**src/rtl/seq_divider.sv**
```systemverilog
// seq_divider: multi-cycle unsigned N-bit restoring divider.
//   The trial subtraction is the subtract direction of an N-parameterised
//   lookahead adder: an (N+1)-bit add of the shifted partial remainder and
//   the inverted divisor, with carry-in 1. One quotient bit is resolved per
//   clock.
//
// Ports (seq_divider):
//   clk          in   system clock, rising edge
//   rst_n        in   asynchronous active-low reset
//   start        in   request, sampled only in IDLE
//   dividend     in   N-bit unsigned dividend, captured on accepted start
//   divisor      in   N-bit unsigned divisor, captured on accepted start
//   busy         out  high while iterating (RUN)
//   done         out  one-cycle pulse, result valid
//   quotient     out  N-bit unsigned quotient
//   remainder    out  N-bit unsigned remainder
//   div_by_zero  out  high with done when the captured divisor was 0
//
// Ports (seq_divider_cla):
//   a_i, b_i     in   W-bit addends
//   cin_i        in   carry in
//   sum_o        out  W-bit sum
//   cout_o       out  carry out of bit W-1

// Kogge-Stone style parallel-prefix lookahead adder.
module seq_divider_cla #(
  parameter int W = 9
) (
  input  logic [W-1:0] a_i,
  input  logic [W-1:0] b_i,
  input  logic         cin_i,
  output logic [W-1:0] sum_o,
  output logic         cout_o
);
  localparam int LV = $clog2(W);

  logic [W:0] c;

  // Each level doubles the span of the group generate/propagate terms.
  // Levels live in separate generate scopes so no signal feeds itself.
  for (genvar lv = 0; lv <= LV; lv++) begin : g_lvl
    logic [W-1:0] gg;
    logic [W-1:0] pp;
    if (lv == 0) begin : g_base
      assign gg = a_i & b_i;
      assign pp = a_i ^ b_i;
    end else begin : g_pfx
      localparam int D = 1 << (lv - 1);
      for (genvar i = 0; i < W; i++) begin : g_bit
        if (i >= D) begin : g_comb
          assign gg[i] = g_lvl[lv-1].gg[i] | (g_lvl[lv-1].pp[i] & g_lvl[lv-1].gg[i-D]);
          assign pp[i] = g_lvl[lv-1].pp[i] & g_lvl[lv-1].pp[i-D];
        end else begin : g_pass
          assign gg[i] = g_lvl[lv-1].gg[i];
          assign pp[i] = g_lvl[lv-1].pp[i];
        end
      end
    end
  end

  // Final level holds group terms over bits [i:0]; fold in the carry-in.
  assign c[0] = cin_i;
  for (genvar i = 0; i < W; i++) begin : g_carry
    assign c[i+1] = g_lvl[LV].gg[i] | (g_lvl[LV].pp[i] & cin_i);
  end

  assign sum_o  = g_lvl[0].pp ^ c[W-1:0];
  assign cout_o = c[W];
endmodule

module seq_divider #(
  parameter int N = 8
) (
  input  logic         clk,
  input  logic         rst_n,
  input  logic         start,
  input  logic [N-1:0] dividend,
  input  logic [N-1:0] divisor,
  output logic         busy,
  output logic         done,
  output logic [N-1:0] quotient,
  output logic [N-1:0] remainder,
  output logic         div_by_zero
);
  localparam int CW = (N > 1) ? $clog2(N) : 1;

  typedef enum logic [1:0] {IDLE, RUN, DONE} state_t;

  state_t        state_q;
  logic [N-1:0]  dvd_q;   // working copy of the dividend, MSB-first shifter
  logic [N-1:0]  dvs_q;
  logic [N-1:0]  rem_q;
  logic [N-1:0]  quo_q;
  logic [CW-1:0] cnt_q;
  logic          busy_q;
  logic          done_q;
  logic          dbz_q;

  logic [N:0]    shifted;
  logic [N:0]    trial;
  logic          no_borrow;
  logic [N-1:0]  rem_d;
  logic [N-1:0]  quo_d;
  logic          unused_trial_msb;

  // Bring the next dividend bit into the partial remainder.
  assign shifted = {rem_q, dvd_q[N-1]};

  // shifted - divisor as shifted + ~{0,divisor} + 1; carry out = no borrow.
  seq_divider_cla #(.W(N + 1)) u_sub (
    .a_i    (shifted),
    .b_i    (~{1'b0, dvs_q}),
    .cin_i  (1'b1),
    .sum_o  (trial),
    .cout_o (no_borrow)
  );

  // Remainder stays below the divisor, so bit N of either candidate is 0.
  assign rem_d            = no_borrow ? trial[N-1:0] : shifted[N-1:0];
  assign quo_d            = {quo_q[N-2:0], no_borrow};
  assign unused_trial_msb = trial[N];

  always_ff @(posedge clk or negedge rst_n) begin
    if (!rst_n) begin
      state_q <= IDLE;
      dvd_q   <= '0;
      dvs_q   <= '0;
      rem_q   <= '0;
      quo_q   <= '0;
      cnt_q   <= '0;
      busy_q  <= 1'b0;
      done_q  <= 1'b0;
      dbz_q   <= 1'b0;
    end else begin
      case (state_q)
        IDLE: begin
          done_q <= 1'b0;
          if (start) begin
            dvd_q <= dividend;
            dvs_q <= divisor;
            if (divisor != '0) begin
              rem_q   <= '0;
              quo_q   <= '0;
              cnt_q   <= '0;
              busy_q  <= 1'b1;
              dbz_q   <= 1'b0;
              state_q <= RUN;
            end else begin
              // Divide by zero short-circuits straight to the result.
              quo_q   <= '1;
              rem_q   <= dividend;
              dbz_q   <= 1'b1;
              done_q  <= 1'b1;
              state_q <= DONE;
            end
          end
        end
        RUN: begin
          dvd_q <= {dvd_q[N-2:0], 1'b0};
          rem_q <= rem_d;
          quo_q <= quo_d;
          cnt_q <= cnt_q + CW'(1);
          if (cnt_q == CW'(N - 1)) begin
            busy_q  <= 1'b0;
            done_q  <= 1'b1;
            dbz_q   <= 1'b0;
            state_q <= DONE;
          end
        end
        DONE: begin
          done_q  <= 1'b0;
          state_q <= IDLE;
        end
        default: begin
          busy_q  <= 1'b0;
          done_q  <= 1'b0;
          state_q <= IDLE;
        end
      endcase
    end
  end

  assign busy        = busy_q;
  assign done        = done_q;
  assign quotient    = quo_q;
  assign remainder   = rem_q;
  assign div_by_zero = dbz_q;
endmodule
```
**config.mk**
```make
export PLATFORM = asap7
export DESIGN_NAME = seq_divider
export DESIGN_NICKNAME = d
export VERILOG_FILES = /design/src/rtl/seq_divider.sv
export SDC_FILE = /design/constraint.sdc
export NUM_CORES = 1
export LEC_CHECK = 0
export ABC_CLOCK_PERIOD_IN_PS = 270
export BUFFER_PORTS_ARGS = -buffer_cell BUFx2_ASAP7_75t_R
export CORE_MARGIN = 3
export CORE_UTILIZATION = 50
export CORNER = BC
export DETAILED_ROUTE_END_ITERATION = 8
export PLACE_DENSITY_LB_ADDON = 0.3
export SYNTH_ARGS = -nofsm -noshare
export SYNTH_HDL_FRONTEND = slang
export SYNTH_SLANG_ARGS = --single-unit
```
**constraint.sdc**
```tcl
# times in ps, capacitances in fF
create_clock -name clk -period 270 [get_ports clk]
set_input_delay 27 -clock clk [delete_from_list [all_inputs] [get_ports clk]]
set_output_delay 27 -clock clk [all_outputs]
set_load 0.5 [all_outputs]
```
**asap7_excerpts/config.mk**
```make
# Some lines of asap7/config.mk
# A value set with ?= is a default, which the design's own settings replace.
export DONT_USE_CELLS          = *x1p*_ASAP7* *xp*_ASAP7*
export DONT_USE_CELLS          += SDF* ICG*
export MIN_ROUTING_LAYER       ?= M2
export MIN_CLK_ROUTING_LAYER   ?= M4
export MAX_ROUTING_LAYER       ?= M7
```
**asap7_excerpts/tech.lef**
```lef
# Some lines of asap7/lef/asap7_tech_1x_201209.lef
LAYER M1
  TYPE ROUTING ;
  DIRECTION VERTICAL ;
  PITCH 0.036 ;
  WIDTH 0.018 ;
END M1
LAYER M2
  TYPE ROUTING ;
  DIRECTION HORIZONTAL ;
  WIDTH 0.018 ;
  PITCH 0.045 0.036 ;
END M2
LAYER M3
  TYPE ROUTING ;
  DIRECTION VERTICAL ;
  PITCH 0.036 ;
  WIDTH 0.018 ;
END M3
LAYER M4
  TYPE ROUTING ;
  DIRECTION HORIZONTAL ;
  PITCH 0.048 ;
  WIDTH 0.024 ;
END M4
LAYER M5
  TYPE ROUTING ;
  DIRECTION VERTICAL ;
  PITCH 0.048 ;
  WIDTH 0.024 ;
END M5
LAYER M6
  TYPE ROUTING ;
  DIRECTION HORIZONTAL ;
  PITCH 0.064 ;
  WIDTH 0.032 ;
END M6
LAYER M7
  TYPE ROUTING ;
  DIRECTION VERTICAL ;
  PITCH 0.064 ;
  WIDTH 0.032 ;
  TYPE ROUTING ;
  DIRECTION VERTICAL ;
END M7
# Some lines of asap7/lef/asap7sc7p5t_28_R_1x_220121a.lef
SITE asap7sc7p5t
  CLASS CORE ;
  SIZE 0.054 BY 0.270 ;
END asap7sc7p5t
```
**asap7_excerpts/setRC.tcl**
```tcl
# Some lines of asap7/setRC.tcl
# kohm/um and fF/um, for estimates until the routed wires are extracted.
set_layer_rc -layer M2 -resistance 4.62311E-02 -capacitance 1.84542E-01
set_layer_rc -layer M3 -resistance 3.63251E-02 -capacitance 1.53955E-01
set_layer_rc -layer M4 -resistance 2.03083E-02 -capacitance 1.89434E-01
set_layer_rc -layer M5 -resistance 1.93005E-02 -capacitance 1.71593E-01
set_layer_rc -layer M6 -resistance 1.18619E-02 -capacitance 1.76146E-01
set_layer_rc -layer M7 -resistance 1.25311E-02 -capacitance 1.47030E-01
set_wire_rc -signal -resistance 3.23151E-02 -capacitance 1.73323E-01
set_wire_rc -clock -resistance 5.13971E-02 -capacitance 1.44549E-01
```
**asap7_excerpts/cells.lib**
```liberty
/* An excerpt, not the whole library; the values are those that the flow read. It holds, for a
   selection of cell families, the type with the most instances after synthesis of the first run.
   Some cells of the worst setup path after layout of the first run are included. Some of that
   path's arcs have their delay table, with only the index points near the path's slews and loads.
   Where several tables fit an arc's edges, the slowest sets its delay; tables that set no delay on
   this path are left out. All files have the units and conditions of the first. Everything else is
   left out. */
/* asap7/lib/NLDM/asap7sc7p5t_AO_RVT_FF_nldm_211120.lib.gz */
library (asap7sc7p5t_AO_RVT_FF_nldm_211120) {
  delay_model : table_lookup;
  capacitive_load_unit (1,ff);
  leakage_power_unit : "1pW";
  time_unit : "1ps";
  voltage_unit : "1V";
  input_threshold_pct_fall : 50;
  input_threshold_pct_rise : 50;
  nom_temperature : 0;
  nom_voltage : 0.77;
  output_threshold_pct_fall : 50;
  output_threshold_pct_rise : 50;
  slew_lower_threshold_pct_fall : 10;
  slew_lower_threshold_pct_rise : 10;
  slew_upper_threshold_pct_fall : 90;
  slew_upper_threshold_pct_rise : 90;
  operating_conditions (PVT_0P77V_0C) {
    process : 1;
    temperature : 0;
    voltage : 0.77;
  }
  lu_table_template (delay_template_7x7_x1) {
    variable_1 : input_net_transition;
    variable_2 : total_output_net_capacitance;
  }
  cell (AO21x1_ASAP7_75t_R) {
    area : 0.08748;
    leakage_power () {
      value : 82.0151;
    }
    pin (Y) {
      direction : output;
      function : "(A1 * A2) + (B)";
      timing () {
        related_pin : "A2";
        timing_sense : positive_unate;
        timing_type : combinational;
        cell_rise (delay_template_7x7_x1) {
          index_1 ("5, 10");
          index_2 ("0.72, 1.44");
          values ( \
            "12.3905, 14.6609", \
            "13.773, 16.0403" \
          );
        }
      }
    }
    pin (A1) {
      direction : input;
      capacitance : 0.620008;
    }
    pin (A2) {
      direction : input;
      capacitance : 0.634173;
    }
    pin (B) {
      direction : input;
      capacitance : 0.634463;
    }
  }
}
/* asap7/lib/NLDM/asap7sc7p5t_INVBUF_RVT_FF_nldm_220122.lib.gz */
library (asap7sc7p5t_INVBUF_RVT_FF_nldm_211120) {
  cell (INVx1_ASAP7_75t_R) {
    area : 0.04374;
    leakage_power () {
      value : 32.6162;
    }
    pin (Y) {
      direction : output;
      function : "!A";
    }
    pin (A) {
      direction : input;
      capacitance : 0.683716;
    }
  }
}
/* asap7/lib/NLDM/asap7sc7p5t_OA_RVT_FF_nldm_211120.lib.gz */
library (asap7sc7p5t_OA_RVT_FF_nldm_211120) {
  lu_table_template (delay_template_7x7_x1) {
    variable_1 : input_net_transition;
    variable_2 : total_output_net_capacitance;
  }
  cell (OA21x2_ASAP7_75t_R) {
    area : 0.10206;
    leakage_power () {
      value : 118.393;
    }
    pin (Y) {
      direction : output;
      function : "(A1 * B) + (A2 * B)";
    }
    pin (A1) {
      direction : input;
      capacitance : 0.618357;
    }
    pin (A2) {
      direction : input;
      capacitance : 0.64849;
    }
    pin (B) {
      direction : input;
      capacitance : 0.636321;
    }
  }
  cell (OA31x2_ASAP7_75t_R) {
    area : 0.2187;
    pin (Y) {
      direction : output;
      function : "(A1 * B1) + (A2 * B1) + (A3 * B1)";
      timing () {
        related_pin : "B1";
        timing_sense : positive_unate;
        timing_type : combinational;
        when : "(A1 * !A2 * !A3)";
        cell_rise (delay_template_7x7_x1) {
          index_1 ("5, 10");
          index_2 ("1.44, 2.88");
          values ( \
            "21.1732, 23.9734", \
            "22.1889, 24.9724" \
          );
        }
      }
    }
    pin (A1) {
      direction : input;
      capacitance : 0.976859;
    }
    pin (A2) {
      direction : input;
      capacitance : 0.981166;
    }
    pin (A3) {
      direction : input;
      capacitance : 1.15869;
    }
    pin (B1) {
      direction : input;
      capacitance : 0.556164;
    }
  }
}
/* asap7/lib/NLDM/asap7sc7p5t_SIMPLE_RVT_FF_nldm_211120.lib.gz */
library (asap7sc7p5t_SIMPLE_RVT_FF_nldm_250407) {
  lu_table_template (delay_template_7x7) {
    variable_1 : input_net_transition;
    variable_2 : total_output_net_capacitance;
  }
  cell (AND2x2_ASAP7_75t_R) {
    area : 0.08748;
    pin (Y) {
      direction : output;
      function : "(A * B)";
      timing () {
        related_pin : "B";
        timing_sense : positive_unate;
        timing_type : combinational;
        cell_rise (delay_template_7x7) {
          index_1 ("40, 80");
          index_2 ("1.44, 2.88");
          values ( \
            "22.2, 24.7497", \
            "26.787, 29.3834" \
          );
        }
      }
    }
    pin (A) {
      direction : input;
      capacitance : 0.565527;
    }
    pin (B) {
      direction : input;
      capacitance : 0.577011;
    }
  }
  cell (NOR2x1_ASAP7_75t_R) {
    area : 0.08748;
    cell_leakage_power : 45.8729;
    leakage_power () {
      value : 45.8729;
    }
    pin (Y) {
      direction : output;
      function : "(!A * !B)";
    }
    pin (A) {
      direction : input;
      capacitance : 1.08944;
    }
    pin (B) {
      direction : input;
      capacitance : 1.10419;
    }
  }
  cell (XNOR2x2_ASAP7_75t_R) {
    area : 0.16038;
    pin (Y) {
      direction : output;
      function : "(A * B) + (!A * !B)";
      timing () {
        related_pin : "B";
        timing_sense : non_unate;
        timing_type : combinational;
        cell_rise (delay_template_7x7) {
          index_1 ("5, 10, 20, 40");
          index_2 ("1.44, 2.88, 5.76");
          values ( \
            "20.2804, 22.5535, 26.6155", \
            "21.748, 24.0141, 28.081", \
            "24.3823, 26.647, 30.717", \
            "27.984, 30.251, 34.3231" \
          );
        }
      }
    }
    pin (A) {
      direction : input;
      capacitance : 1.08224;
    }
    pin (B) {
      direction : input;
      capacitance : 1.01434;
    }
  }
}
/* asap7/lib/NLDM/asap7sc7p5t_SEQ_RVT_FF_nldm_220123.lib */
library (asap7sc7p5t_SEQ_RVT_FF_nldm_220123) {
  lu_table_template (delay_template_7x7) {
    variable_1 : input_net_transition;
    variable_2 : total_output_net_capacitance;
  }
  cell (DFFASRHQNx1_ASAP7_75t_R) {
    area : 0.37908;
    leakage_power () {
      value : 190.671;
    }
    pin (QN) {
      direction : output;
      function : "IQN";
      timing () {
        related_pin : "CLK";
        timing_sense : non_unate;
        timing_type : rising_edge;
        cell_fall (delay_template_7x7) {
          index_1 ("20, 40");
          index_2 ("2.88, 5.76, 11.52");
          values ( \
            "51.0991, 60.73, 76.2625", \
            "55.2367, 64.8754, 80.4174" \
          );
        }
      }
    }
    pin (CLK) {
      direction : input;
      capacitance : 0.503152;
    }
    pin (D) {
      direction : input;
      capacitance : 0.623429;
    }
    pin (RESETN) {
      direction : input;
      capacitance : 0.802909;
    }
    pin (SETN) {
      direction : input;
      capacitance : 1.16446;
    }
    ff (IQN,IQNN) {
      clear : "!SETN";
      clocked_on : "CLK";
      next_state : "!D";
      preset : "!RESETN";
    }
  }
}
```
== Use of the excerpt's cells after synthesis of the first run ==
{| class="wikitable"
|+ Instances and area
! library cell !! count !! total area (um^2)
|-
| DFFASRHQNx1 || 40 || 15.163
|-
| INVx1 || 28 || 1.225
|-
| AO21x1 || 25 || 2.187
|-
| OA21x2 || 18 || 1.837
|-
| NOR2x1 || 18 || 1.575
|-
| AND2x2 || 8 || 0.700
|-
| XNOR2x2 || 6 || 0.962
|-
| OA31x2 || 1 || 0.219
|-
| types not in the excerpt (26) || 101 || 11.431
|-
| all cells || 245 || 35.298
|}

== Worst setup path after layout of the first run, arc by arc ==
Loads are pin plus wire capacitance. Wire resistance can move a delay away from a plain table lookup.

* Path kind: flip-flop to flip-flop
* Clock arrival at the launching flip-flop: 39.2 ps

{| class="wikitable"
|+ Arc by arc
! library cell !! pins !! edge in and out !! wire delay to the input (ps) !! input slew (ps) !! fanout !! load (fF) !! arc delay (ps) !! arrival at the output (ps)
|-
| DFFASRHQNx1 || CLK -> QN || rise -> fall || 0.0 || 28.6 || 4 || 4.29 || 57.4 || 96.6
|-
| XNOR2x2 || B -> Y || fall -> rise || 0.5 || 35.4 || 4 || 3.75 || 30.5 || 127.6
|-
| AND4x1 || A -> Y || rise -> rise || 0.3 || 16.4 || 1 || 0.61 || 21.4 || 149.2
|-
| OA31x2 || B1 -> Y || rise -> rise || 0.0 || 9.9 || 3 || 2.71 || 24.6 || 173.8
|-
| AO221x1 || B2 -> Y || rise -> rise || 0.1 || 13.5 || 11 || 10.87 || 46.2 || 220.0
|-
| AND2x2 || B -> Y || rise -> rise || 1.7 || 71.0 || 1 || 1.15 || 25.2 || 247.0
|-
| XNOR2x2 || B -> Y || rise -> rise || 0.1 || 9.2 || 1 || 0.81 || 20.5 || 267.6
|-
| AO21x1 || A2 -> Y || rise -> rise || 0.1 || 7.4 || 1 || 0.71 || 13.0 || 280.6
|}

* Arrival time: 280.7 ps
* Required time: 298.9 ps
* Path slack: 18.2 ps

==> metrics.csv, run 1 <==
stage;metric;value;unit
cts;CTS Sinks;40;
power;leakage;0.01944;uW
critical_path;reg-to-reg endpoint;remainder[0];
place;dpl hpwl;602.5;um
finish;utilization after layout;62.56;%
drt;drt initial violations;59;
timing;final hold violation count;0;
synth;synthesized instance count;245;
hold_path;min-delay worst type;primary input to async pin;
floorplanning;I/O pin count;38;
critical_path;CP max stage cell;DFFASRHQNx1;
floorplanning;Rows;30;
timing;Tcrit/Tclk final;93.24;%
cts;latest clock arrival within the worst-skew pair;42;ps
place;I/O Buffers;37;
drt;DRT M2 WL;255;um
synth;Mean Syn Cell Area;0.1441;um2
critical_path;top cell family by delay on the critical path;compound AO/OA/AOI/OAI gates;
floorplanning;die height;14.40;um
drt;drt wl/cell;1.944;um
grt;total grt overflow;0;
job;Max Cap Viol;0;
cts;Max Root-Sink Buffers;2;
critical_path;crit-path most repeated cell;XNOR2x2;
timing;unrepaired setup endpoints after global routing;false;
synth;Ys Warns;1;
status;status;finished clean;
timing;Setup Viol. Count Final;0;
grt;number of global-route vias before repair;2397;
drt;Detail Route Antenna Nets;0;
place;GPL Wtd Cong;0.5846;
critical_path;Worst Path Required;299;ps
synth;register area share after synthesis;42.96;%
synth;Synth Register Bits;40;
critical_path;worst reg2reg path depth;7;
drt;final WL;770;um
timing;Pins Over Slew Limit;0;
critical_path;Crit. End Element;register;
cts;postcts setup bufs;0;
synth;Mapped Area;35.30;um2
floorplanning;DIE AREA;207.4;um2
cts;Root Driver;BUFx2;
cts;TritonCTS Buffers;5;
timing;Hold Worst Slack;0.6617;ps
timing;Slew HR;58.98;%
place;placed cell areas;41.13;um2
timing;worst slew pin tran;131.3;ps
cts;CTS tree;done;
grt;pin count of the biggest net entering global routing;41;
synth;Area contributors post-synth;DFFASRHQNx1, AO21x1, OA21x2, NOR2x1, INVx1;
critical_path;FF-to-FF setup slack;18;ps
drt;WL M4;94;um
drt;Via-to-Cell Ratio;6.773;
cts;clock-pin slew on the worst setup and hold paths;34;ps
finish;synth-to-layout area growth;20.16;%
floorplanning;chip width;14.40;um
critical_path;worst flop-to-flop path startpoint;remainder[5];
finish;Fill cells;367;
critical_path;worst path cell trace;XNOR2x2, AND4x1, OA31x2, AO221x1, AND2x2, XNOR2x2, AO21x1;
cts;CTS H-tree depth;2;
floorplanning;Core Region;67.80;um2
floorplanning;Initial Util;52.06;%
critical_path;Setup crit start kind;register;
drt;routed vias;2682;
grt;first-pass GRT wire length;1195;um
critical_path;slowest stage delay, CP;57;ps
drt;WL M3;383;um
timing;clk_skew;5.922;ps
power;VDD IR max;0.006899;V
drt;DRC;0;
critical_path;critical path arrival;281;ps
timing;setup_tns;0;ps
critical_path;worst-path maximum fanout;11;
power;total power;1653;uW
timing;maximum clock frequency;3972;MHz
finish;design area;42.41;um2
finish;Ant. Diodes;0;
critical_path;Setup CP Type;register to register;
timing;Tmin final;251.8;ps
drt;TritonRoute pass-1 iters;4;
finish;layout cell share with drive strength beyond 1;35.12;%
power;Pwr Density;38980;nW/um2
finish;Nets;355;
synth;post-synth cell types;34;
grt;Tot GR Track Use;4.332;%
synth;cell taking the most area after synthesis;DFFASRHQNx1;
synth;top cell type's share of synthesized area;42.96;%
critical_path;Critical path buffers and inverters;0;
placed cells by master (no fill, tap or decap), drive strengths merged, types with 2 or more instances in the layout:
cell,count
TIEHI,40
AO32,3
AO21,25
OR4,2
AND4,6
OA211,9
MAJ,3
INV,32
AND2,8
AOI221,3
AO221,6
XNOR2,8
AND3,6
NOR2,18
DFFASRHQN,40
BUF,62
OA21,18
NAND2,12
XOR2,2
OAI21,6
OR3,8
OR2,2
AO22,3
AOI21,9
logic make-up after synthesis:
logic type	count (synthesis)	share of synthesized area, %
compound gates	86	27.63
xor+xnor	10	4.626
fa+ha+maj	4	1.694
buf+inv	42	7.270
flops	40	42.96
other cells	1	0.1239
simple gates	62	15.70
metal layers:
layer	GRT usage (%)	vias up	share of wire (%)
M1	-	987	-
M2	8.890	1464	33
M3	8.649	200	50
M4	1.989	31	12
M5	1.525	0	4.5
M6	0	0	0
M7	0	-	0
per-stage QoR:
| stage | std cells | setup slack (ps) |
|---|---|---|
| after CTS | 396 | 19.61 |
| after floorplan | 284 | 38.84 |
| after detailed placement | 379 | 21.93 |
| final | 396 | 18.24 |
| after global placement | 379 | 24.74 |
| after global routing | 396 | 12.28 |
what timing repair did:
| item | in CTS | in global routing |
|---|---|---|
| hold buffers | 9 | 0 |
| gates resized for setup | 0 | 0 |
| hold endpoints to repair | 9 | 0 |
synthesized netlist by cell type:
library cell  number
OR2x2              2
BUFx2             10
DFFASRHQNx1       40
XNOR2x2            6
AO221x2            1
TIEHIx1            1
AOI221x1           3
AOI22x1            1
AOI21x1            9
OR3x1              8
INVx2              1
AO221x1            5
AO22x1             3
XNOR2x1            2
INVx1             28
NOR2x1            18
OA22x2             1
BUFx12f            1
OAI21x1            6
MAJx2              3
XOR2x2             2
OA222x2            1
AND4x1             6
BUFx6f             2
AND2x2             8
FAx1               1
AND3x1             6
OA31x2             1
OR4x1              2
OA21x2            18
NAND2x1           12
OA211x2            9
AO32x1             3
AO21x1            25
state kept, by name, indices dropped and copies added, names as in the netlist:
signal       flops
busy             1
cnt_q            3
div_by_zero      1
done             1
dvd_q            8
dvs_q            8
quotient         8
remainder        8
state_q          2
worst max-delay path by stage:
stage               cells after the start  slack, ps            to          from
finish                                  7         18  remainder[0]  remainder[5]
floorplan                               9         39  remainder[7]  remainder[3]
global route                            7         12  remainder[0]  remainder[5]
global placement                        8         25  remainder[3]  remainder[5]
CTS                                     7         20  remainder[0]  remainder[5]
detailed placement                      8         22  remainder[3]  remainder[5]
cell type report:
type | instances | area (um2) | area share, %
Clock buffer | 5 | 0.3645 | 0.8594
Clock inverter | 3 | 0.2624 | 0.6188
Inverter | 29 | 1.283 | 3.025
Multi-Input combinational cell | 162 | 17.53 | 41.32
Sequential cell | 40 | 15.16 | 35.75
Tap cell | 60 | 1.750 | 4.125
Tie cell | 40 | 1.750 | 4.125
Timing Repair Buffer | 57 | 4.316 | 10.18
power breakdown:
| part | internal (uW) | switching [uW] | total (uW) | leakage, uW |
|---|---|---|---|---|
| clock | 33.3 | 83.3 | 117 | 0.000413 |
| combinational | 551 | 516 | 1070 | 0.0144 |
| sequential | 375 | 95.3 | 470 | 0.00458 |
Note: power is estimated with default switching activity, not from simulation.
==> run 2: changes to the inputs <==
Settings changed: CELL_PAD_IN_SITES_DETAIL_PLACEMENT set to 2, CELL_PAD_IN_SITES_GLOBAL_PLACEMENT set to 2, CORE_UTILIZATION 50 to 39.
==> run 2 against run 1 <==
Against the previous run: worst setup slack worse by 8.7 ps; die area up 16%; clock-buffer cell count up 2; critical path type unchanged; largest power group unchanged.
==> metrics.csv, run 2 (same netlist as run 1, synthesis figures left out) <==
stage;metric;value;unit;change
status;status;finished clean;;
drt;DRT M2 WL;330;um;+29%
finish;most frequent cells in the layout;BUFx2, DFFASRHQNx1, TIEHIx1;;
critical_path;Setup crit start kind;register;;
grt;pin count of the biggest net entering global routing;41;;unchanged
place;Cells after DPL;385;;+1.6%
power;VDD IR max;0.008404;V;+22%
drt;final WL;848;um;+10%
critical_path;FF-to-FF setup slack;10;ps;-9 ps
drt;Via-to-Cell Ratio;6.495;;-4.1%
drt;WL M3;393;um;+2.6%
critical_path;top cell family by delay on the critical path;compound AO/OA/AOI/OAI gates;;
finish;Ant. Diodes;0;;unchanged
cts;Root Driver;BUFx2;;
cts;TritonCTS Buffers;5;;unchanged
timing;worst slew pin tran;136.9;ps;+5.601 ps
grt;number of global-route vias before repair;2484;;+3.6%
power;leakage;0.01930;uW;-0.71%
finish;Nets;353;;-0.56%
finish;synth-to-layout area growth;20.53;%;
critical_path;slowest stage delay, CP;58;ps;about the same
grt;Tot GR Track Use;4.254;%;-0.079 points
critical_path;CP max stage cell;DFFASRHQNx1;;
grt;first-pass GRT wire length;1331;um;+11%
timing;Setup Viol. Count Final;0;;unchanged
critical_path;worst path cell trace;XNOR2x2, AND4x1, OA31x2, AO221x1, BUFx3, NOR2x1, OR3x1, OA21x2;;
critical_path;Critical path buffers and inverters;1;;+1
timing;Tcrit/Tclk final;96.47;%;+3.2 points
floorplanning;DIE AREA;240.7;um2;+16%
hold_path;min-delay worst type;primary input to async pin;;
critical_path;Setup CP Type;register to register;;
floorplanning;Rows;34;;+13%
drt;drt initial violations;49;;-17%
cts;Max Root-Sink Buffers;2;;unchanged
grt;total grt overflow;0;;unchanged
cts;clock-pin slew on the worst setup and hold paths;28;ps;-6 ps
timing;setup_tns;0;ps;unchanged
timing;clk_skew;4.487;ps;-1.435 ps
finish;commonest non-fill, non-tap cell in the layout;BUFx2;;
place;GPL Wtd Cong;0.5404;;-7.6%
drt;routed vias;2611;;-2.6%
cts;post-CTS sizing;0;;unchanged
floorplanning;die height;15.51;um;+7.7%
critical_path;worst-path maximum fanout;11;;unchanged
cts;latest clock arrival within the worst-skew pair;41;ps;-2 ps
timing;Tmin final;260.5;ps;+8.721 ps
floorplanning;Core Region;86.75;um2;+28%
floorplanning;chip width;15.51;um;+7.7%
floorplanning;I/O pin count;38;;unchanged
timing;unrepaired setup endpoints after global routing;false;;
timing;Pins Over Slew Limit;0;;unchanged
drt;drt wl/cell;2.109;um;+8.5%
floorplanning;Initial Util;40.69;%;-11 points
cts;CTS tree;done;;
job;Max Cap Viol;0;;unchanged
drt;DRC;0;;unchanged
power;Pwr Density;38910;nW/um2;-0.18%
place;I/O Buffers;37;;unchanged
timing;maximum clock frequency;3839;MHz;-3.3%
timing;Slew HR;57.23;%;-1.8 points
drt;TritonRoute pass-1 iters;2;;-2
finish;layout cell share with drive strength beyond 1;34.73;%;-0.39 points
drt;Detail Route Antenna Nets;0;;unchanged
critical_path;Worst Path Required;307;ps;+8 ps
critical_path;critical path arrival;298;ps;+17 ps
timing;final hold violation count;0;;unchanged
place;dpl hpwl;664;um;+10%
critical_path;Crit. End Element;register;;
cts;CTS H-tree depth;2;;unchanged
power;total power;1655;uW;+0.13%
cts;CTS Sinks;40;;unchanged
finish;Post-Layout Cell Count;402;;+1.5%
drt;WL M4;81;um;-14%
## run 2: changes by cell type in the layout (fill, tap and decap cells not counted)
cell,change
BUFx3,-2
BUFx2,+1
BUFx8,+1
INVx3,-1
INVx5,-1
## run 2: through the flow
step | worst slack (ps) | hold slack, ps | util, % | area (um2)
after global routing | 3.158 | 4.873 | 49.04 | 42.54
after floorplan | 38.84 | 10.10 | - | 37.00
after detailed placement | 18.25 | 38.75 | 47.48 | 41.19
final | 9.519 | 3.706 | 49.04 | 42.54
after CTS | 12.56 | 7.758 | 49.04 | 42.54
after global placement | 19.84 | 38.04 | 47.48 | 41.19
## run 2: where the power goes
part           switching (uW)  internal, uW  total, uW
Sequential               99.6           375        474
Combinational             511           545       1060
Clock                    75.8          48.9        125
## run 2: cell type report
cell class / instances / area, um2
clock inverter: 1 / 0.08748
multi-input combinational: 162 / 17.53
clock buffer: 7 / 0.6124
tap: 68 / 1.983
tie: 40 / 1.750
timing repair buffer: 55 / 4.141
sequential: 40 / 15.16
fill: 603 / 44.21
inverter: 29 / 1.283
## run 2: layer usage
layer	vias to the layer above	part of all wire (%)	GRT usage, %
M6	0	0	0
M1	982	-	-
M5	4	5.0	1.651
M2	1485	39	9.048
M4	33	9.6	2.028
M7	-	0	0
M3	107	46	8.031
## run 2: worst paths after layout
path                               from           end  depth (start not counted)
max reg2reg                remainder[2]  remainder[6]                          8
max                        remainder[2]  remainder[6]                          8
max in group asynchronous         rst_n  remainder[4]                          1
min reg2reg                    dvd_q[6]      dvd_q[6]                          1
min                               rst_n   quotient[3]                          1
min in group clk            dividend[0]      dvd_q[0]                          3
## run 2: what timing repair did
item                      in CTS  in global routing
hold endpoints to repair       9                  0
hold buffers                   9                  0
setup buffers                  0                  0
==> run 3: changes to the inputs <==
Settings changed: ABC_AREA set to 1.
==> run 3 against run 2 <==
Against the previous run: hold slack worse by 0.72 ps; utilization is 2.2 points lower; largest cell class unchanged; cell area is 12% higher; fmax is 14% higher; non-clock buffer count is 6 lower; register-to-register slack better by 31 ps; clock-buffer cell count is 1 lower.
==> metrics.csv, run 3 <==
stage;metric;value;unit;change
cts;Root Driver;BUFx2;;
critical_path;Worst Path Required;299;ps;-9 ps
synth;Mapped Area;41.03;um2;+16%
place;dpl hpwl;744.1;um;+12%
finish;Nets;415;;+18%
floorplanning;chip width;16.26;um;+4.8%
finish;register cell area after layout;15.16;um2;unchanged
timing;clk_skew;3.893;ps;-0.5939 ps
finish;most frequent cells in the layout;BUFx2, INVx1, NOR2x1;;
cts;TritonCTS Buffers;5;;unchanged
synth;most common cell in the netlist;INVx1;;
timing;Setup Viol. Count Final;0;;unchanged
critical_path;Crit. End Element;register;;
cts;CTS Sinks;40;;unchanged
grt;total grt overflow;0;;unchanged
grt;first-pass GRT wire length;1481;um;+11%
drt;final WL;934;um;+10%
synth;Synth Register Bits;40;;unchanged
timing;Tcrit/Tclk final;84.93;%;-12 points
floorplanning;I/O pin count;38;;unchanged
synth;synthesized instance count;315;;+29%
timing;unrepaired setup endpoints after global routing;false;;
cts;post-CTS sizing;0;;unchanged
hold_path;min-delay worst type;primary input to async pin;;
finish;layout cell share with drive strength beyond 1;24.49;%;-10 points
drt;drt initial violations;21;;-57%
timing;maximum clock frequency;4361;MHz;+14%
grt;number of global-route vias before repair;2809;;+13%
critical_path;critical path arrival;258;ps;-40 ps
drt;TritonRoute pass-1 iters;2;;unchanged
status;status;finished clean;;
job;Max Cap Viol;0;;unchanged
drt;drt wl/cell;1.987;um;-5.8%
floorplanning;Initial Util;40.24;%;-0.45 points
critical_path;Setup CP Type;register to register;;
timing;Pins Over Slew Limit;0;;unchanged
finish;commonest non-fill, non-tap cell in the layout;BUFx2;;
finish;design area;47.72;um2;+12%
cts;Max Root-Sink Buffers;2;;unchanged
critical_path;Setup crit start kind;register;;
timing;worst slew pin tran;142.6;ps;+5.763 ps
synth;Top FF cell, synth;DFFASRHQNx1;;
synth;register area share after synthesis;36.96;%;-6.0 points
cts;clock-pin slew on the worst setup and hold paths;31;ps;+2 ps
synth;Ys Warns;1;;unchanged
drt;routed vias;2795;;+7.0%
timing;setup_tns;0;ps;unchanged
cts;CTS H-tree depth;2;;unchanged
timing;Slew HR;55.43;%;-1.8 points
floorplanning;Core Region;102.0;um2;+18%
drt;DRC;0;;unchanged
synth;Mean Syn Cell Area;0.1302;um2;-9.6%
finish;multi-input logic area;21.67;um2;+24%
grt;pin count of the biggest net entering global routing;41;;unchanged
floorplanning;DIE AREA;264.3;um2;+9.8%
finish;synth-to-layout area growth;16.31;%;
floorplanning;Rows;37;;+8.8%
place;I/O Buffers;37;;unchanged
synth;top cell type's share of synthesized area;36.96;%;-6.0 points
synth;top cells by count, synth;INVx1, NOR2x1, NAND2x1;;
timing;Tmin final;229.3;ps;-31.16 ps
synth;post-synth cell types;33;;-2.9%
cts;latest clock arrival within the worst-skew pair;42;ps;about the same
finish;Ant. Diodes;0;;unchanged
place;GPL Wtd Cong;0.5352;;-0.96%
timing;final hold violation count;0;;unchanged
drt;Detail Route Antenna Nets;0;;unchanged
cts;CTS tree;done;;
place;placed cell areas;46.42;um2;+13%
critical_path;worst-path maximum fanout;5;;-6
grt;Tot GR Track Use;4.347;%;+0.093 points
synth;Async S/R FF share, synth;100.0;%;unchanged
synth;cell taking the most area after synthesis;DFFASRHQNx1;;
finish;Fill cells;737;;+22%
floorplanning;die height;16.26;um;+4.8%
drt;Via-to-Cell Ratio;5.947;;-8.4%
synth;Area contributors post-synth;DFFASRHQNx1, NOR2x1, NAND2x1, AOI21x1, AO21x1;;
## run 3: routing by layer
metal	routed length, um	GRT usage, %
M6	0	0
M4	74	2.171
M7	0	0
M5	34	1.170
M3	470	8.945
M2	355	8.776
## run 3: logic make-up after synthesis
| group | synth area share, % |
|---|---|
| adder cells (fa/ha/maj) | 0.4975 |
| buffers and inverters | 10.13 |
| AND/OR/NAND/NOR | 23.28 |
| AO/OA/AOI/OAI | 22.28 |
| XOR/XNOR | 6.752 |
| other | 0.1066 |
| flip-flops | 36.96 |
## run 3: final cells by class
class	count	area share (%)
clock buffers	6	1.130
clock inverters	2	0.3666
multi-input cells	205	45.40
tie cells	40	3.666
well taps	74	4.522
inverters	54	5.530
flip-flops and latches	40	31.78
repair buffers	49	7.608
## run 3: worst paths after layout
kind / start / to / slack [ps] / depth (start not counted)
min in group clk: dividend[0] / dvd_q[0] / 8 / 3
min reg2reg: quotient[7] / quotient[7] / 40 / 1
max: dvd_q[7] / remainder[4] / 41 / 10
max reg2reg: dvd_q[7] / remainder[4] / 41 / 10
min: rst_n / quotient[6] / 3 / 1
max in group asynchronous: rst_n / div_by_zero / 232 / 1
## run 3: repair_timing
action | 4_1_cts | 5_1_grt
endpoints found under the hold margin | 8 | 0
setup buffers | 0 | 0
hold buffers | 8 | 0
endpoints found under the setup margin | 0 | 0
## run 3: stage by stage
step	hold slack (ps)	worst slack, ps	instances	util [%]
final	2.989	40.68	470	46.80
after global routing	2.825	29.15	470	46.80
after CTS	6.075	39.65	470	46.80
after detailed placement	39.73	45.73	454	45.53
after global placement	38.94	51.78	454	45.53
after floorplan	10.10	61.79	354	-
## run 3: worst max-delay path, stage by stage, from the launching register on
cell and delay, ps:
DFFASRHQNx1 63, NAND2x1 22, INVx1 12, FAx1 23
INVx1 16, OR2x2 20, OAI21x1 9, XOR2x2 23
AOI21x1 9, NAND2x1 10, AOI21x1 9
Power of run 3 is not shown: default switching activity piles up to over one toggle a cycle in this logic, so the estimate is an artifact.
